`src/rtl/axis_loader_pkg.sv`:
```
// rtl/axis_loader_pkg.sv - shared types and helpers for the AXI-Stream RAM loader
package axis_loader_pkg;

    typedef enum logic [2:0] {
        ST_IDLE  = 3'd0,
        ST_LOAD  = 3'd1,
        ST_DRAIN = 3'd2
    } state_t;

    localparam int ACP_DATA_WIDTH = 64;
    localparam int MAX_MEMS       = 32;

    // Out-of-range selects decode to all-zero so a bad index can never write.
    function automatic logic [MAX_MEMS-1:0] onehot(input int unsigned sel, input int unsigned num_mems);
        logic [MAX_MEMS-1:0] v;
        v = '0;
        for (int unsigned i = 0; i < MAX_MEMS; i++) begin
            v[i] = (i == sel) && (sel < num_mems);
        end
        return v;
    endfunction

endpackage

```
`src/rtl/axis_ram_loader_if.sv`:
```
// rtl/axis_ram_loader_if.sv - config, stream and RAM-write bundle for the loader
interface axis_ram_loader_if
    import axis_loader_pkg::*;
#(
    parameter int DATA_WIDTH = ACP_DATA_WIDTH,
    parameter int ADDR_WIDTH = 12,
    parameter int NUM_MEMS   = 8,
    parameter int SEL_WIDTH  = 3
);
    logic                  cfg_valid;
    logic                  cfg_ready;
    logic [SEL_WIDTH-1:0]  cfg_sel;
    logic [ADDR_WIDTH:0]   cfg_length;

    logic [DATA_WIDTH-1:0] s_axis_tdata;
    logic                  s_axis_tvalid;
    logic                  s_axis_tready;
    logic                  s_axis_tlast;

    logic [NUM_MEMS-1:0]   ram_we;
    logic [ADDR_WIDTH-1:0] ram_adr;
    logic [DATA_WIDTH-1:0] ram_din;

    modport master (
        output cfg_valid, cfg_sel, cfg_length, s_axis_tdata, s_axis_tvalid, s_axis_tlast,
        input  cfg_ready, s_axis_tready, ram_we, ram_adr, ram_din
    );

    modport slave (
        input  cfg_valid, cfg_sel, cfg_length, s_axis_tdata, s_axis_tvalid, s_axis_tlast,
        output cfg_ready, s_axis_tready, ram_we, ram_adr, ram_din
    );
endinterface

```
`src/rtl/axis_ram_loader.sv`:
```
// rtl/axis_ram_loader.sv - AXI-Stream to multi-RAM loader with TLAST framing and status
module axis_ram_loader
    import axis_loader_pkg::*;
#(
    parameter int DATA_WIDTH   = ACP_DATA_WIDTH,
    parameter int ADDR_WIDTH   = 12,
    parameter int NUM_MEMS     = 8,
    parameter int SEL_WIDTH    = 3,
    parameter bit DROP_UNARMED = 1'b1
) (
    input  logic              CLK,
    input  logic              RST_N,
    axis_ram_loader_if.slave  bus,
    output logic              busy,
    output logic              done,
    output logic              err_overflow,
    output logic              err_underflow,
    output logic              err_badcfg,
    output logic [ADDR_WIDTH:0] beats_written
);

    localparam logic [ADDR_WIDTH:0] MAX_LEN = {1'b1, {ADDR_WIDTH{1'b0}}};

    state_t                state_q, state_d;
    logic [SEL_WIDTH-1:0]  sel_q;
    logic [ADDR_WIDTH:0]   length_q;
    logic [ADDR_WIDTH:0]   count_q;
    logic [NUM_MEMS-1:0]   ram_we_q;
    logic [ADDR_WIDTH-1:0] ram_adr_q;
    logic [DATA_WIDTH-1:0] ram_din_q;
    logic                  done_q, ovf_q, unf_q, bad_q;
    logic [ADDR_WIDTH:0]   beats_q;

    logic                  tready, beat, last_beat, cfg_is_bad;
    logic                  wr_en, fin, set_ovf, set_unf, cfg_take, cfg_bad;
    logic [MAX_MEMS-1:0]   we_mask;

    // During reset the state register may still hold LOAD, so ready follows the idle rule.
    assign tready     = (RST_N && (state_q == ST_LOAD || state_q == ST_DRAIN)) ? 1'b1 : DROP_UNARMED;
    assign beat       = bus.s_axis_tvalid && tready;
    assign last_beat  = (count_q == length_q - 1'b1);
    assign cfg_is_bad = (bus.cfg_length == '0) || (bus.cfg_length > MAX_LEN)
                     || (32'(bus.cfg_sel) >= NUM_MEMS);
    assign we_mask    = onehot(32'(sel_q), NUM_MEMS);

    always_ff @(posedge CLK) begin
        if (!RST_N) state_q <= ST_IDLE;
        else        state_q <= state_d;
    end

    always_comb begin
        state_d  = state_q;
        wr_en    = 1'b0;
        fin      = 1'b0;
        set_ovf  = 1'b0;
        set_unf  = 1'b0;
        cfg_take = 1'b0;
        cfg_bad  = 1'b0;
        case (state_q)
            ST_IDLE: begin
                if (bus.cfg_valid) begin
                    cfg_take = 1'b1;
                    if (cfg_is_bad) begin
                        cfg_bad = 1'b1;
                        fin     = 1'b1;
                    end else begin
                        state_d = ST_LOAD;
                    end
                end
            end
            ST_LOAD: begin
                if (beat) begin
                    wr_en = 1'b1;
                    if (last_beat) begin
                        if (bus.s_axis_tlast) begin
                            fin     = 1'b1;
                            state_d = ST_IDLE;
                        end else begin
                            set_ovf = 1'b1;
                            state_d = ST_DRAIN;
                        end
                    end else if (bus.s_axis_tlast) begin
                        set_unf = 1'b1;
                        fin     = 1'b1;
                        state_d = ST_IDLE;
                    end
                end
            end
            ST_DRAIN: begin
                if (beat && bus.s_axis_tlast) begin
                    fin     = 1'b1;
                    state_d = ST_IDLE;
                end
            end
            default: state_d = ST_IDLE;
        endcase
    end

    always_ff @(posedge CLK) begin
        if (!RST_N) begin
            sel_q     <= '0;
            length_q  <= '0;
            count_q   <= '0;
            ram_we_q  <= '0;
            ram_adr_q <= '0;
            ram_din_q <= '0;
            done_q    <= 1'b0;
            ovf_q     <= 1'b0;
            unf_q     <= 1'b0;
            bad_q     <= 1'b0;
            beats_q   <= '0;
        end else begin
            ram_we_q <= '0;
            done_q   <= fin;
            if (cfg_take) begin
                sel_q    <= bus.cfg_sel;
                length_q <= bus.cfg_length;
                count_q  <= '0;
                beats_q  <= '0;
                ovf_q    <= 1'b0;
                unf_q    <= 1'b0;
                bad_q    <= cfg_bad;
            end
            if (wr_en) begin
                ram_we_q  <= we_mask[NUM_MEMS-1:0];
                ram_adr_q <= count_q[ADDR_WIDTH-1:0];
                ram_din_q <= bus.s_axis_tdata;
                count_q   <= count_q + 1'b1;
                beats_q   <= count_q + 1'b1;
            end
            if (set_ovf) ovf_q <= 1'b1;
            if (set_unf) unf_q <= 1'b1;
        end
    end

    assign bus.cfg_ready     = RST_N && (state_q == ST_IDLE);
    assign bus.s_axis_tready = tready;
    assign bus.ram_we        = ram_we_q;
    assign bus.ram_adr       = ram_adr_q;
    assign bus.ram_din       = ram_din_q;

    assign busy          = RST_N && (state_q == ST_LOAD || state_q == ST_DRAIN);
    assign done          = done_q;
    assign err_overflow  = ovf_q;
    assign err_underflow = unf_q;
    assign err_badcfg    = bad_q;
    assign beats_written = beats_q;

endmodule
```
`src/flat_wrapper.sv`:
```
// flat-port wrapper written by rule: the top's interface ports become plain ports
module axis_ram_loader_flat import axis_loader_pkg::*;
#(
    parameter int DATA_WIDTH   = ACP_DATA_WIDTH,
    parameter int ADDR_WIDTH   = 12,
    parameter int NUM_MEMS     = 8,
    parameter int SEL_WIDTH    = 3,
    parameter bit DROP_UNARMED = 1'b1
)
  (CLK, RST_N, busy, done, err_overflow, err_underflow, err_badcfg, beats_written, bus_cfg_valid, bus_cfg_sel, bus_cfg_length, bus_s_axis_tdata, bus_s_axis_tvalid, bus_s_axis_tlast, bus_cfg_ready, bus_s_axis_tready, bus_ram_we, bus_ram_adr, bus_ram_din);
  axis_ram_loader_if #(.DATA_WIDTH(DATA_WIDTH), .ADDR_WIDTH(ADDR_WIDTH), .NUM_MEMS(NUM_MEMS), .SEL_WIDTH(SEL_WIDTH)) bus_i ();
  input  logic CLK;
  input  logic RST_N;
  output logic busy;
  output logic done;
  output logic err_overflow;
  output logic err_underflow;
  output logic err_badcfg;
  output logic [ADDR_WIDTH:0] beats_written;
  input wire logic [$bits(bus_i.cfg_valid)-1:0] bus_cfg_valid;
  input wire logic [$bits(bus_i.cfg_sel)-1:0] bus_cfg_sel;
  input wire logic [$bits(bus_i.cfg_length)-1:0] bus_cfg_length;
  input wire logic [$bits(bus_i.s_axis_tdata)-1:0] bus_s_axis_tdata;
  input wire logic [$bits(bus_i.s_axis_tvalid)-1:0] bus_s_axis_tvalid;
  input wire logic [$bits(bus_i.s_axis_tlast)-1:0] bus_s_axis_tlast;
  output wire logic [$bits(bus_i.cfg_ready)-1:0] bus_cfg_ready;
  output wire logic [$bits(bus_i.s_axis_tready)-1:0] bus_s_axis_tready;
  output wire logic [$bits(bus_i.ram_we)-1:0] bus_ram_we;
  output wire logic [$bits(bus_i.ram_adr)-1:0] bus_ram_adr;
  output wire logic [$bits(bus_i.ram_din)-1:0] bus_ram_din;
  assign bus_i.cfg_valid = bus_cfg_valid;
  assign bus_i.cfg_sel = bus_cfg_sel;
  assign bus_i.cfg_length = bus_cfg_length;
  assign bus_i.s_axis_tdata = bus_s_axis_tdata;
  assign bus_i.s_axis_tvalid = bus_s_axis_tvalid;
  assign bus_i.s_axis_tlast = bus_s_axis_tlast;
  assign bus_cfg_ready = bus_i.cfg_ready;
  assign bus_s_axis_tready = bus_i.s_axis_tready;
  assign bus_ram_we = bus_i.ram_we;
  assign bus_ram_adr = bus_i.ram_adr;
  assign bus_ram_din = bus_i.ram_din;
  axis_ram_loader #(.DATA_WIDTH(DATA_WIDTH), .ADDR_WIDTH(ADDR_WIDTH), .NUM_MEMS(NUM_MEMS), .SEL_WIDTH(SEL_WIDTH), .DROP_UNARMED(DROP_UNARMED)) u_core (.CLK(CLK), .RST_N(RST_N), .bus(bus_i), .busy(busy), .done(done), .err_overflow(err_overflow), .err_underflow(err_underflow), .err_badcfg(err_badcfg), .beats_written(beats_written));
endmodule
```
`config.mk`:
```
export PLATFORM = ihp-sg13g2
export DESIGN_NAME = axis_ram_loader_flat
export DESIGN_NICKNAME = d
export VERILOG_FILES = /design/src/rtl/axis_loader_pkg.sv /design/src/rtl/axis_ram_loader_if.sv /design/src/rtl/axis_ram_loader.sv /design/src/flat_wrapper.sv
export SDC_FILE = /design/constraint.sdc
export NUM_CORES = 1
export LEC_CHECK = 0
export BUFFER_PORTS_ARGS = -buffer_cell sg13g2_buf_2
export CORE_UTILIZATION = 56
export CTS_CLUSTER_DIAMETER = 30
export DETAILED_ROUTE_END_ITERATION = 16
export HOLD_SLACK_MARGIN = 0.02
export PLACE_DENSITY = 0.87
export SLEW_MARGIN = 10
export SYNTH_ARGS = -nofsm -noshare
export SYNTH_HDL_FRONTEND = slang
export SYNTH_SLANG_ARGS = --single-unit
```
`constraint.sdc`:
```
create_clock -name CLK -period 2.1 [get_ports CLK]
set_clock_uncertainty 0.05 [all_clocks]
set_input_delay 0.315 -clock CLK [delete_from_list [all_inputs] [get_ports CLK]]
set_output_delay 0.315 -clock CLK [all_outputs]
set_load 0.01 [all_outputs]
```
==> flow_summary_export.csv, run 1 <==
group,metric,value,unit
outcome,status,"complete, but fails checks",
outcome,violations,"max-fanout violations",
cts,cts.sinks,119,
power,vdd_drop_max,15.5,mV
critical_path,r2r_start,"u_core.state_q[0]$_SDFFE_PN0P_",
synthesis,postSynthAreaPerCell,16.3,um2
critical_path,regToRegEndpoint,"u_core.bus.ram_din[50]$_SDFFE_PN0P_",
routing,drc,0,
global_routing,globalRoute.totalOverflow,0,
placed_design,dp_hpwl,19.0,mm
critical_path,endpoint_kind,"register",
timing,finalWorstSetupSlack,0.464,ns
synthesis,ys_seq_area_share,57.1,%
layout,utilization,83.1,%
power,leakagePower,315,nW
synthesis,yosysUniqueCellTypes,32,
critical_path,cp-start-kind,"register",
timing,fin_crit,1.64,ns
placed_design,dpl_cell_area,12700,um2
synthesis,ys_top_cells_by_area,"dfrbpq_1, nand2_1, a21oi_1",
hold_path,hold_path_depth,3,
layout,stdcell_area,14800,um2
layout,n_antenna_cell,0,
synthesis,yosysTopAreaCell,"dfrbpq_1",
timing,relSlewSlack,88.8,%
global_routing,gr-usage-all-layers,12.6,%
routing,ant_nets,0,
routing,firstDrtPassIters,4,
synthesis,syn_inst,625,
placed_design,place_congestion,0.526,
floorplanning,core_area,17800,um2
global_routing,grt_pass1_vias,5743,
routing,drt_iter0_markers,485,
layout,final_layout_size_suffix_gt1_share,22.7,%
synthesis,synth_top_area_share,57.1,%
layout,area_delta_synth_final,44.7,%
layout,final_cell_mix,"buf_2, nand2_1, tiehi, dfrbpq_1, a21oi_1",
timing,fmaxAchievable,611,MHz
timing,setup_tns,0,ns
layout,instances_no_fill,1058,
timing,grt_setup_unrepaired,"false",
floorplanning,die_h,170,um
cts,clock_path_buffers,3,
timing,drv_slew,0,
timing,setup_viol,0,
critical_path,cp.arrival,1.86,ns
critical_path,critPathRequiredTime,2.33,ns
cts,postCtsResizedCells,0,
timing,finalCritPeriodShare,77.9,%
routing,wl_per_cell,27.5,um
power,pwr_density_cell,369,nW/um2
layout,final_nets,1136,
floorplanning,io-pin-count,189,
floorplanning,placementRows,35,
floorplanning,fp.dieW,170,um
synthesis,ys_ff_latch,119,
critical_path,r2r_setup_slack,0.46,ns
synthesis,yosysWarningCount,1,
cts,cts.htree.levels,5,
placed_design,portBuffers,187,
hold_path,min_path_type,"in -> reg",
routing,vias,6203,
timing,worstMarginPinSlew,0.280,ns
synthesis,synth_area,10200,um2
timing,whs,0.0345,ns
global_routing,grt_max_degree,17,
layout,final-seq-area,5830,um2
floorplanning,start_util,57.4,%
critical_path,rr_worst_depth,7,
routing,wl,29.1,mm
flow_run,cap_violations,0,
critical_path,cp-endpoint,"u_core.bus.ram_din[50]$_SDFFE_PN0P_",
critical_path,critPathLaunch,"u_core.state_q[0]$_SDFFE_PN0P_",
floorplanning,tap_cells,0,
layout,multiInputGateArea,3870,um2
cts,path_clk_slew,0.05,ns
global_routing,grt_pass1_wl,41.0,mm
cts,cts_buffers,49,
floorplanning,die-area,28900,um2
cts,clock-root-buffer,"buf_4",
placed_design,placedCellCount,930,
critical_path,critPathMaxFanout,8,
cts,cts_tree,"built",
layout,n_fill_cell,578,
cts,clkLatencyLatePin,0.42,ns
placed_design,place_ws,0.553,ns
timing,fanout_violations,1,
critical_path,path_class,"reg -> reg",
timing,hold_violations,0,
layout,final_common_cell,"buf_2",
power,finalPower,5.45,mW
global_routing,antenna_found_initial,0,
routing,via_per_inst,5.86,
metal layers:
metal   vias to the layer above  wire length [um]  global-route usage (%)
Metal5                        -                 7                       0
Metal4                        4              2770                    1.01
Metal3                      366             10800                    16.6
Metal2                     2905             15500                    34.9
Metal1                     2928                 -                       -
synth_stat cells:
cell / number
a21o_1: 2
a21oi_1: 104
a221oi_1: 4
a22oi_1: 3
and2_1: 8
and3_1: 2
and4_1: 4
buf_1: 50
buf_2: 3
buf_8: 2
dfrbpq_1: 119
inv_1: 12
mux2_1: 5
nand2_1: 182
nand2b_1: 6
nand3_1: 26
nand3b_1: 6
nand4_1: 4
nor2_1: 25
nor2b_1: 2
nor3_1: 10
nor4_1: 11
nor4_2: 1
o21ai_1: 13
or2_1: 2
or3_1: 1
or3_2: 1
or4_1: 2
or4_2: 1
tiehi: 1
xnor2_1: 10
xor2_1: 3
power by group:
part / internal, mW / switching [mW] / total, mW
sequential: 3.13 / 0.0299 / 3.16
clock: 1.14 / 0.720 / 1.86
combinational: 0.199 / 0.219 / 0.418
cell families (layout without fill, tap and decap cells):
family	Yosys count	count (layout)	synth area share [%]
mux	5	5	0.889
buf+inv	67	381	4.92
other cells	1	120	0.0711
xor+xnor	13	13	1.85
flops	119	119	57.1
compound gates	126	126	11.5
simple gates	294	294	23.6
worst max-delay path, stage by stage (launching register included):
cell and delay (ns):
dfrbpq_1 0.24, nor2b_1 0.17, and2_1 0.19, buf_1 0.20
buf_1 0.19, buf_1 0.21, nand2_1 0.09, a21oi_1 0.15
timing repair:
item	4_1_cts	5_1_grt
setup buffers	0	0
hold buffers	53	17
hold endpoints to repair	53	17
worst min path at each step:
stage	to	start
final	u_core.length_q[7]$_SDFFE_PN0P_	bus_cfg_length[7]
after global routing	u_core.bus.ram_din[16]$_SDFFE_PN0P_	bus_s_axis_tdata[16]
after CTS	u_core.bus.ram_din[20]$_SDFFE_PN0P_	bus_s_axis_tdata[20]
after detailed placement	u_core.bus.ram_din[11]$_SDFFE_PN0P_	u_core.bus.ram_din[11]$_SDFFE_PN0P_
after global placement	u_core.bus.ram_din[4]$_SDFFE_PN0P_	u_core.bus.ram_din[4]$_SDFFE_PN0P_
after floorplan	u_core.length_q[12]$_SDFFE_PN0P_	u_core.length_q[12]$_SDFFE_PN0P_
layout make-up:
| cell class | count | share of cell area [%] |
|---|---|---|
| sequential | 119 | 39.5 |
| multi-input combinational | 438 | 26.2 |
| timing repair buffer | 311 | 21.9 |
| tie | 120 | 5.90 |
| clock buffer | 49 | 5.80 |
| inverter | 12 | 0.442 |
| clock inverter | 9 | 0.332 |
sequential cells by signal (all words and copies together), names as in the netlist:
name                  flops
u_core.sel_q              3
u_core.err_badcfg         1
u_core.bus.ram_adr       12
u_core.beats_written     13
u_core.bus.ram_we         8
u_core.err_underflow      1
u_core.err_overflow       1
u_core.length_q          13
u_core.bus.ram_din       64
u_core.state_q            2
u_core.done               1
Note: power is estimated with default switching activity, not from simulation.
==> inputs of run 2 (changes only) <==
--- a/config.mk
+++ b/config.mk
@@ -6,11 +6,11 @@
 export NUM_CORES = 1
 export LEC_CHECK = 0
 export BUFFER_PORTS_ARGS = -buffer_cell sg13g2_buf_2
-export CORE_UTILIZATION = 56
+export CORE_UTILIZATION = 47
 export CTS_CLUSTER_DIAMETER = 30
 export DETAILED_ROUTE_END_ITERATION = 16
 export HOLD_SLACK_MARGIN = 0.02
-export PLACE_DENSITY = 0.87
+export PLACE_DENSITY = 0.78
 export SLEW_MARGIN = 10
 export SYNTH_ARGS = -nofsm -noshare
 export SYNTH_HDL_FRONTEND = slang
==> constraint.sdc (replaced) <==
create_clock -name CLK -period 1.4 [get_ports CLK]
set_clock_uncertainty 0.05 [all_clocks]
set_input_delay 0.21 -clock CLK [delete_from_list [all_inputs] [get_ports CLK]]
set_output_delay 0.21 -clock CLK [all_outputs]
set_load 0.01 [all_outputs]
==> flow_summary_export.csv, run 2 (same netlist as run 1, synthesis figures left out) <==
group,metric,value,unit
outcome,status,"complete, but fails checks",
outcome,violations,"max-fanout violations",
power,vdd_drop_max,7.61,mV
routing,via_per_inst,5.44,
power,sw_frac_of_total,17.0,%
routing,firstDrtPassIters,4,
layout,largest_reg_flops,64,
routing,drc,0,
critical_path,regToRegEndpoint,"u_core.err_underflow$_SDFFE_PN0P_",
floorplanning,io-pin-count,189,
floorplanning,die_h,182,um
global_routing,gr-usage-all-layers,11.5,%
critical_path,cp-endpoint,"u_core.err_underflow$_SDFFE_PN0P_",
routing,drt_iter0_markers,402,
critical_path,cp.arrival,1.51,ns
power,p_clk_share,46.6,%
timing,hold_violations,0,
flow_run,cap_violations,0,
global_routing,antenna_found_initial,0,
cts,path_clk_slew,0.02,ns
timing,whs,0.0280,ns
placed_design,place_ws,0.00201,ns
power,pwr_density_cell,637,nW/um2
critical_path,max_stage_delay,0.29,ns
critical_path,cpMostUsedCell,"nor4_2",
critical_path,critPathLaunch,"u_core.length_q[0]$_SDFFE_PN0P_",
critical_path,endpoint_kind,"register",
timing,fmaxAchievable,742,MHz
cts,cts_buffers,49,
floorplanning,die-area,33300,um2
cts,clock_path_buffers,3,
critical_path,slowest_stage,"or4_2",
timing,setup_viol,0,
timing,relSlewSlack,90.9,%
layout,final_layout_size_suffix_gt1_share,24.5,%
global_routing,grt_pass1_wl,43.2,mm
critical_path,r2r_setup_slack,0.05,ns
hold_path,hold_start,"bus_cfg_length[5]",
layout,final_nets,1184,
layout,final_cell_mix,"buf_2, nand2_1, tiehi, dfrbpq_1, a21oi_1",
global_routing,grt_use_metal3,16.2,%
power,seqPwrFrac,46.6,%
routing,ant_nets,0,
global_routing,gr-usage-metal4,0.432,%
critical_path,critPathRequiredTime,1.56,ns
critical_path,cp_cell_sequence,"or4_2, nor4_2, buf_1, nor4_2, a21o_1, and4_1, a221oi_1",
layout,n_fill_cell,902,
cts,clkLatencyLatePin,0.36,ns
cts,cts.sinks,119,
critical_path,cp-start-kind,"register",
routing,vias,6017,
global_routing,grt_pass1_vias,5897,
global_routing,grt_max_degree,17,
timing,fanout_violations,1,
critical_path,critPathMaxFanout,5,
critical_path,path_class,"reg -> reg",
floorplanning,fp.dieW,182,um
power,p_switching,1.74,mW
critical_path,crit_family,"simple AND/OR/NAND/NOR gates",
global_routing,grt.busiest_layer,"Metal2",
routing,wl_per_cell,25.9,um
power,leakagePower,449,nW
power,finalPower,10.2,mW
floorplanning,tap_cells,0,
cts,cts.htree.levels,5,
floorplanning,placementRows,38,
layout,n_antenna_cell,0,
routing,wl,28.6,mm
layout,utilization,75.9,%
timing,fin_crit,1.35,ns
layout,area_delta_synth_final,56.8,%
timing,worstMarginPinSlew,0.229,ns
power,intPower,8.46,mW
placed_design,place_congestion,0.526,
layout,final_common_cell,"buf_2",
cts,clock-root-buffer,"buf_8",
timing,drv_slew,0,
critical_path,crit_cells,7,
critical_path,rr_worst_depth,7,
timing,finalCritPeriodShare,96.3,%
global_routing,grt_util_metal2,31.0,%
timing,finalWorstSetupSlack,0.0516,ns
placed_design,portBuffers,187,
power,comb_power_share,6.7,%
global_routing,globalRoute.totalOverflow,0,
cts,cts_tree,"built",
hold_path,min_path_type,"in -> reg",
critical_path,r2r_start,"u_core.length_q[0]$_SDFFE_PN0P_",
critical_path,crit_buf_inv,1,
floorplanning,core_area,21100,um2
floorplanning,start_util,48.4,%
placed_design,dp_hpwl,19.0,mm
[run 2: final cells by class]
class | count | area (um2) | area share [%]
clock inverters | 9 | 49.0 | 0.306
clock buffers | 49 | 1500 | 9.40
tie cells | 120 | 871 | 5.44
flip-flops and latches | 119 | 5830 | 36.5
repair buffers | 359 | 3760 | 23.5
multi-input cells | 438 | 3920 | 24.5
inverters | 12 | 65.3 | 0.408
[run 2: worst min path at each step]
| stage | to | slack, ns | cells past startpoint |
|---|---|---|---|
| 3_5_place_dp | u_core.bus.ram_adr[1]$_SDFFE_PN0P_ | 0.24 | 2 |
| 5_1_grt | u_core.length_q[5]$_SDFFE_PN0P_ | 0.03 | 3 |
| 4_1_cts | u_core.length_q[5]$_SDFFE_PN0P_ | 0.02 | 3 |
| 2_1_floorplan | u_core.length_q[12]$_SDFFE_PN0P_ | 0.24 | 2 |
| 6_report | u_core.length_q[5]$_SDFFE_PN0P_ | 0.03 | 3 |
| 3_3_place_gp | u_core.bus.ram_din[38]$_SDFFE_PN0P_ | 0.23 | 2 |
[run 2: per-stage QoR]
stage	std cells	TNS (ns)	area, um2
2_1_floorplan	744	0	11100
3_3_place_gp	961	0	13000
3_5_place_dp	963	0	13000
4_1_cts	1103	0	15900
5_1_grt	1106	-0.0591	16000
6_report	1106	0	16000
[run 2: power by group through the flow]
stage	Sequential [mW]	Combinational (mW)	Clock, mW
after CTS	4.75	0.641	4.76
final	4.76	0.687	4.76
after floorplan	4.79	0.267	0
after detailed placement	4.79	0.491	0
after global placement	4.78	0.482	0
after global routing	4.76	0.746	4.98
[run 2: worst reg2reg max path, stage delays in order (launching register included)]
cell and delay (ns):
dfrbpq_2 0.19, or4_2 0.29, nor4_2 0.15, buf_1 0.11
nor4_2 0.03, a21o_1 0.13, and4_1 0.11, a221oi_1 0.14
[run 2: layer usage]
layer   vias to the layer above  wire [um]
Metal5                        -          0
Metal2                     2769      15600
Metal1                     3028          -
Metal4                        0       1480
Metal3                      220      11500
[run 2: what timing repair did]
action	4_1_cts	5_1_grt
hold buffers	82	0
endpoints found under the setup margin	5	39
hold endpoints to repair	79	0
setup buffers	0	4
pin swaps	0	5
gates resized for setup	3	18
==> inputs of run 3 (changes only) <==
--- a/config.mk
+++ b/config.mk
@@ -6,6 +6,7 @@
 export NUM_CORES = 1
 export LEC_CHECK = 0
 export BUFFER_PORTS_ARGS = -buffer_cell sg13g2_buf_2
+export CORE_MARGIN = 20
 export CORE_UTILIZATION = 47
 export CTS_CLUSTER_DIAMETER = 30
 export DETAILED_ROUTE_END_ITERATION = 16
==> flow_summary_export.csv, run 3 (same netlist as run 1, synthesis figures left out) <==
group,metric,value,unit
outcome,status,"complete, but fails checks",
outcome,violations,"max-fanout violations",
layout,final_cell_mix,"buf_2, nand2_1, tiehi, dfrbpq_1, a21oi_1",
cts,path_clk_slew,0.02,ns
power,p_clk_share,46.7,%
floorplanning,core_area,21100,um2
critical_path,rr_worst_depth,7,
power,leakagePower,457,nW
floorplanning,tap_cells,0,
placed_design,dp_hpwl,19.5,mm
floorplanning,start_util,48.4,%
timing,finalCritPeriodShare,96.1,%
placed_design,placedCellCount,964,
global_routing,antenna_found_initial,0,
routing,wl_per_cell,26.5,um
routing,wl_metal2,16.5,mm
routing,ant_nets,0,
critical_path,cp-start-kind,"input pin",
timing,setup_viol,0,
global_routing,globalRoute.totalOverflow,0,
layout,n_antenna_cell,0,
hold_path,hold_path_depth,3,
global_routing,grt_pass1_wl,44.1,mm
cts,cts.htree.levels,5,
routing,via_per_inst,5.47,
power,vdd_drop_max,8.74,mV
critical_path,critPathMaxFanout,6,
layout,final_nets,1185,
timing,fin_crit,1.35,ns
power,seqPwrFrac,46.5,%
floorplanning,io-pin-count,189,
power,comb_power_share,6.8,%
routing,wl_metal3,11.8,mm
routing,wl,29.3,mm
cts,clkLatencyLatePin,0.36,ns
cts,cts.sinks,119,
placed_design,dpl_cell_area,13100,um2
critical_path,cp.arrival,1.09,ns
cts,clock_path_buffers,3,
routing,drc,0,
routing,metal4WireLength,990,um
layout,largest_reg_flops,64,
routing,vias,6056,
routing,firstDrtPassIters,5,
timing,relSlewSlack,91.9,%
routing,drt_iter0_markers,411,
placed_design,place_congestion,0.609,
timing,fmaxAchievable,743,MHz
power,p_switching,1.75,mW
floorplanning,die_h,187,um
power,intPower,8.47,mW
floorplanning,placementRows,38,
timing,drv_slew,0,
power,pwr_density_cell,636,nW/um2
critical_path,path_class,"in -> out",
critical_path,endpoint_kind,"primary output",
global_routing,grt_max_degree,17,
cts,clock-root-buffer,"buf_8",
layout,n_fill_cell,853,
layout,stdcell_area,16100,um2
placed_design,portBuffers,187,
timing,worstMarginPinSlew,0.203,ns
power,sw_frac_of_total,17.1,%
critical_path,critPathRequiredTime,1.14,ns
floorplanning,fp.dieW,187,um
layout,final_layout_size_suffix_gt1_share,24.3,%
floorplanning,die-area,35100,um2
cts,cts_tree,"built",
flow_run,cap_violations,0,
cts,cts_buffers,49,
global_routing,gr-usage-all-layers,11.0,%
layout,area_delta_synth_final,57.5,%
global_routing,grt_pass1_vias,5980,
hold_path,min_path_type,"in -> reg",
timing,fanout_violations,1,
timing,hold_violations,0,
layout,instances_no_fill,1107,
timing,grt_setup_unrepaired,"true",
layout,final_common_cell,"buf_2",
-- run 3: changes by cell type in the layout (fill, tap and decap cells not counted), sizes merged --
cell,before,now
dlygate4sd3,81,83
buf,327,326
-- run 3: worst paths after layout --
check | startpoint | slack [ns] | endpoint
hold / removal | bus_s_axis_tvalid | 0.06 | u_core.err_underflow$_SDFFE_PN0P_
setup reg to reg | u_core.length_q[2]$_SDFFE_PN0P_ | 0.06 | u_core.state_q[1]$_SDFFE_PN0P_
hold reg to reg | u_core.err_overflow$_SDFFE_PN0P_ | 0.24 | u_core.err_overflow$_SDFFE_PN0P_
setup / recovery | RST_N | 0.05 | bus_cfg_ready
-- run 3: critical path, cell delays in order --
cell and delay [ns]:
dlygate4sd3_1 0.35, buf_2 0.11, buf_1 0.18, and2_1 0.14, buf_2 0.10
-- run 3: timing repair --
action	4_1_cts	5_1_grt
endpoints found under the hold margin	88	0
pin swaps	0	2
cloned	0	0
resized for setup	2	14
endpoints found under the setup margin	1	40
setup buffers	1	1
hold buffers	83	0
-- run 3: layout make-up --
| type | count | area [um2] | share of cell area, % |
|---|---|---|---|
| Clock inverter | 9 | 49.0 | 0.305 |
| Sequential cell | 119 | 5830 | 36.3 |
| Tie cell | 120 | 871 | 5.42 |
| Multi-Input combinational cell | 438 | 3900 | 24.3 |
| Clock buffer | 49 | 1500 | 9.36 |
| Timing Repair Buffer | 360 | 3850 | 24.0 |
| Inverter | 12 | 65.3 | 0.406 |
-- run 3: layer usage --
metal / up-vias / GRT usage [%] / share of wire, %
Metal5: - / 0 / 0.020
Metal4: 4 / 0.0757 / 3.4
Metal3: 195 / 15.5 / 40
Metal2: 2836 / 30.2 / 56
Metal1: 3021 / - / -
-- run 3: power by group through the flow --
stage               logic [mW]  clock network (mW)  registers [mW]
CTS                      0.654                4.75            4.75
global route             0.752                4.94            4.76
finish                   0.697                4.77            4.75
global placement         0.495                   0            4.78
detailed placement       0.503                   0            4.79
floorplan                0.267                   0            4.79
-- run 3: metrics by stage --
stage / utilization (%) / setup slack, ns / hold WS (ns) / TNS (ns) / power, mW
2_1_floorplan: - / 0.0274 / 0.236 / 0 / 5.06
3_3_place_gp: 62.0 / 0.107 / 0.230 / 0 / 5.28
3_5_place_dp: 62.0 / 0.0476 / 0.236 / 0 / 5.29
4_1_cts: 75.9 / 0.0339 / 0.0367 / 0 / 10.2
5_1_grt: 76.2 / -0.00703 / 0.0385 / -0.0117 / 10.5
6_report: 76.2 / 0.0547 / 0.0603 / 0 / 10.2
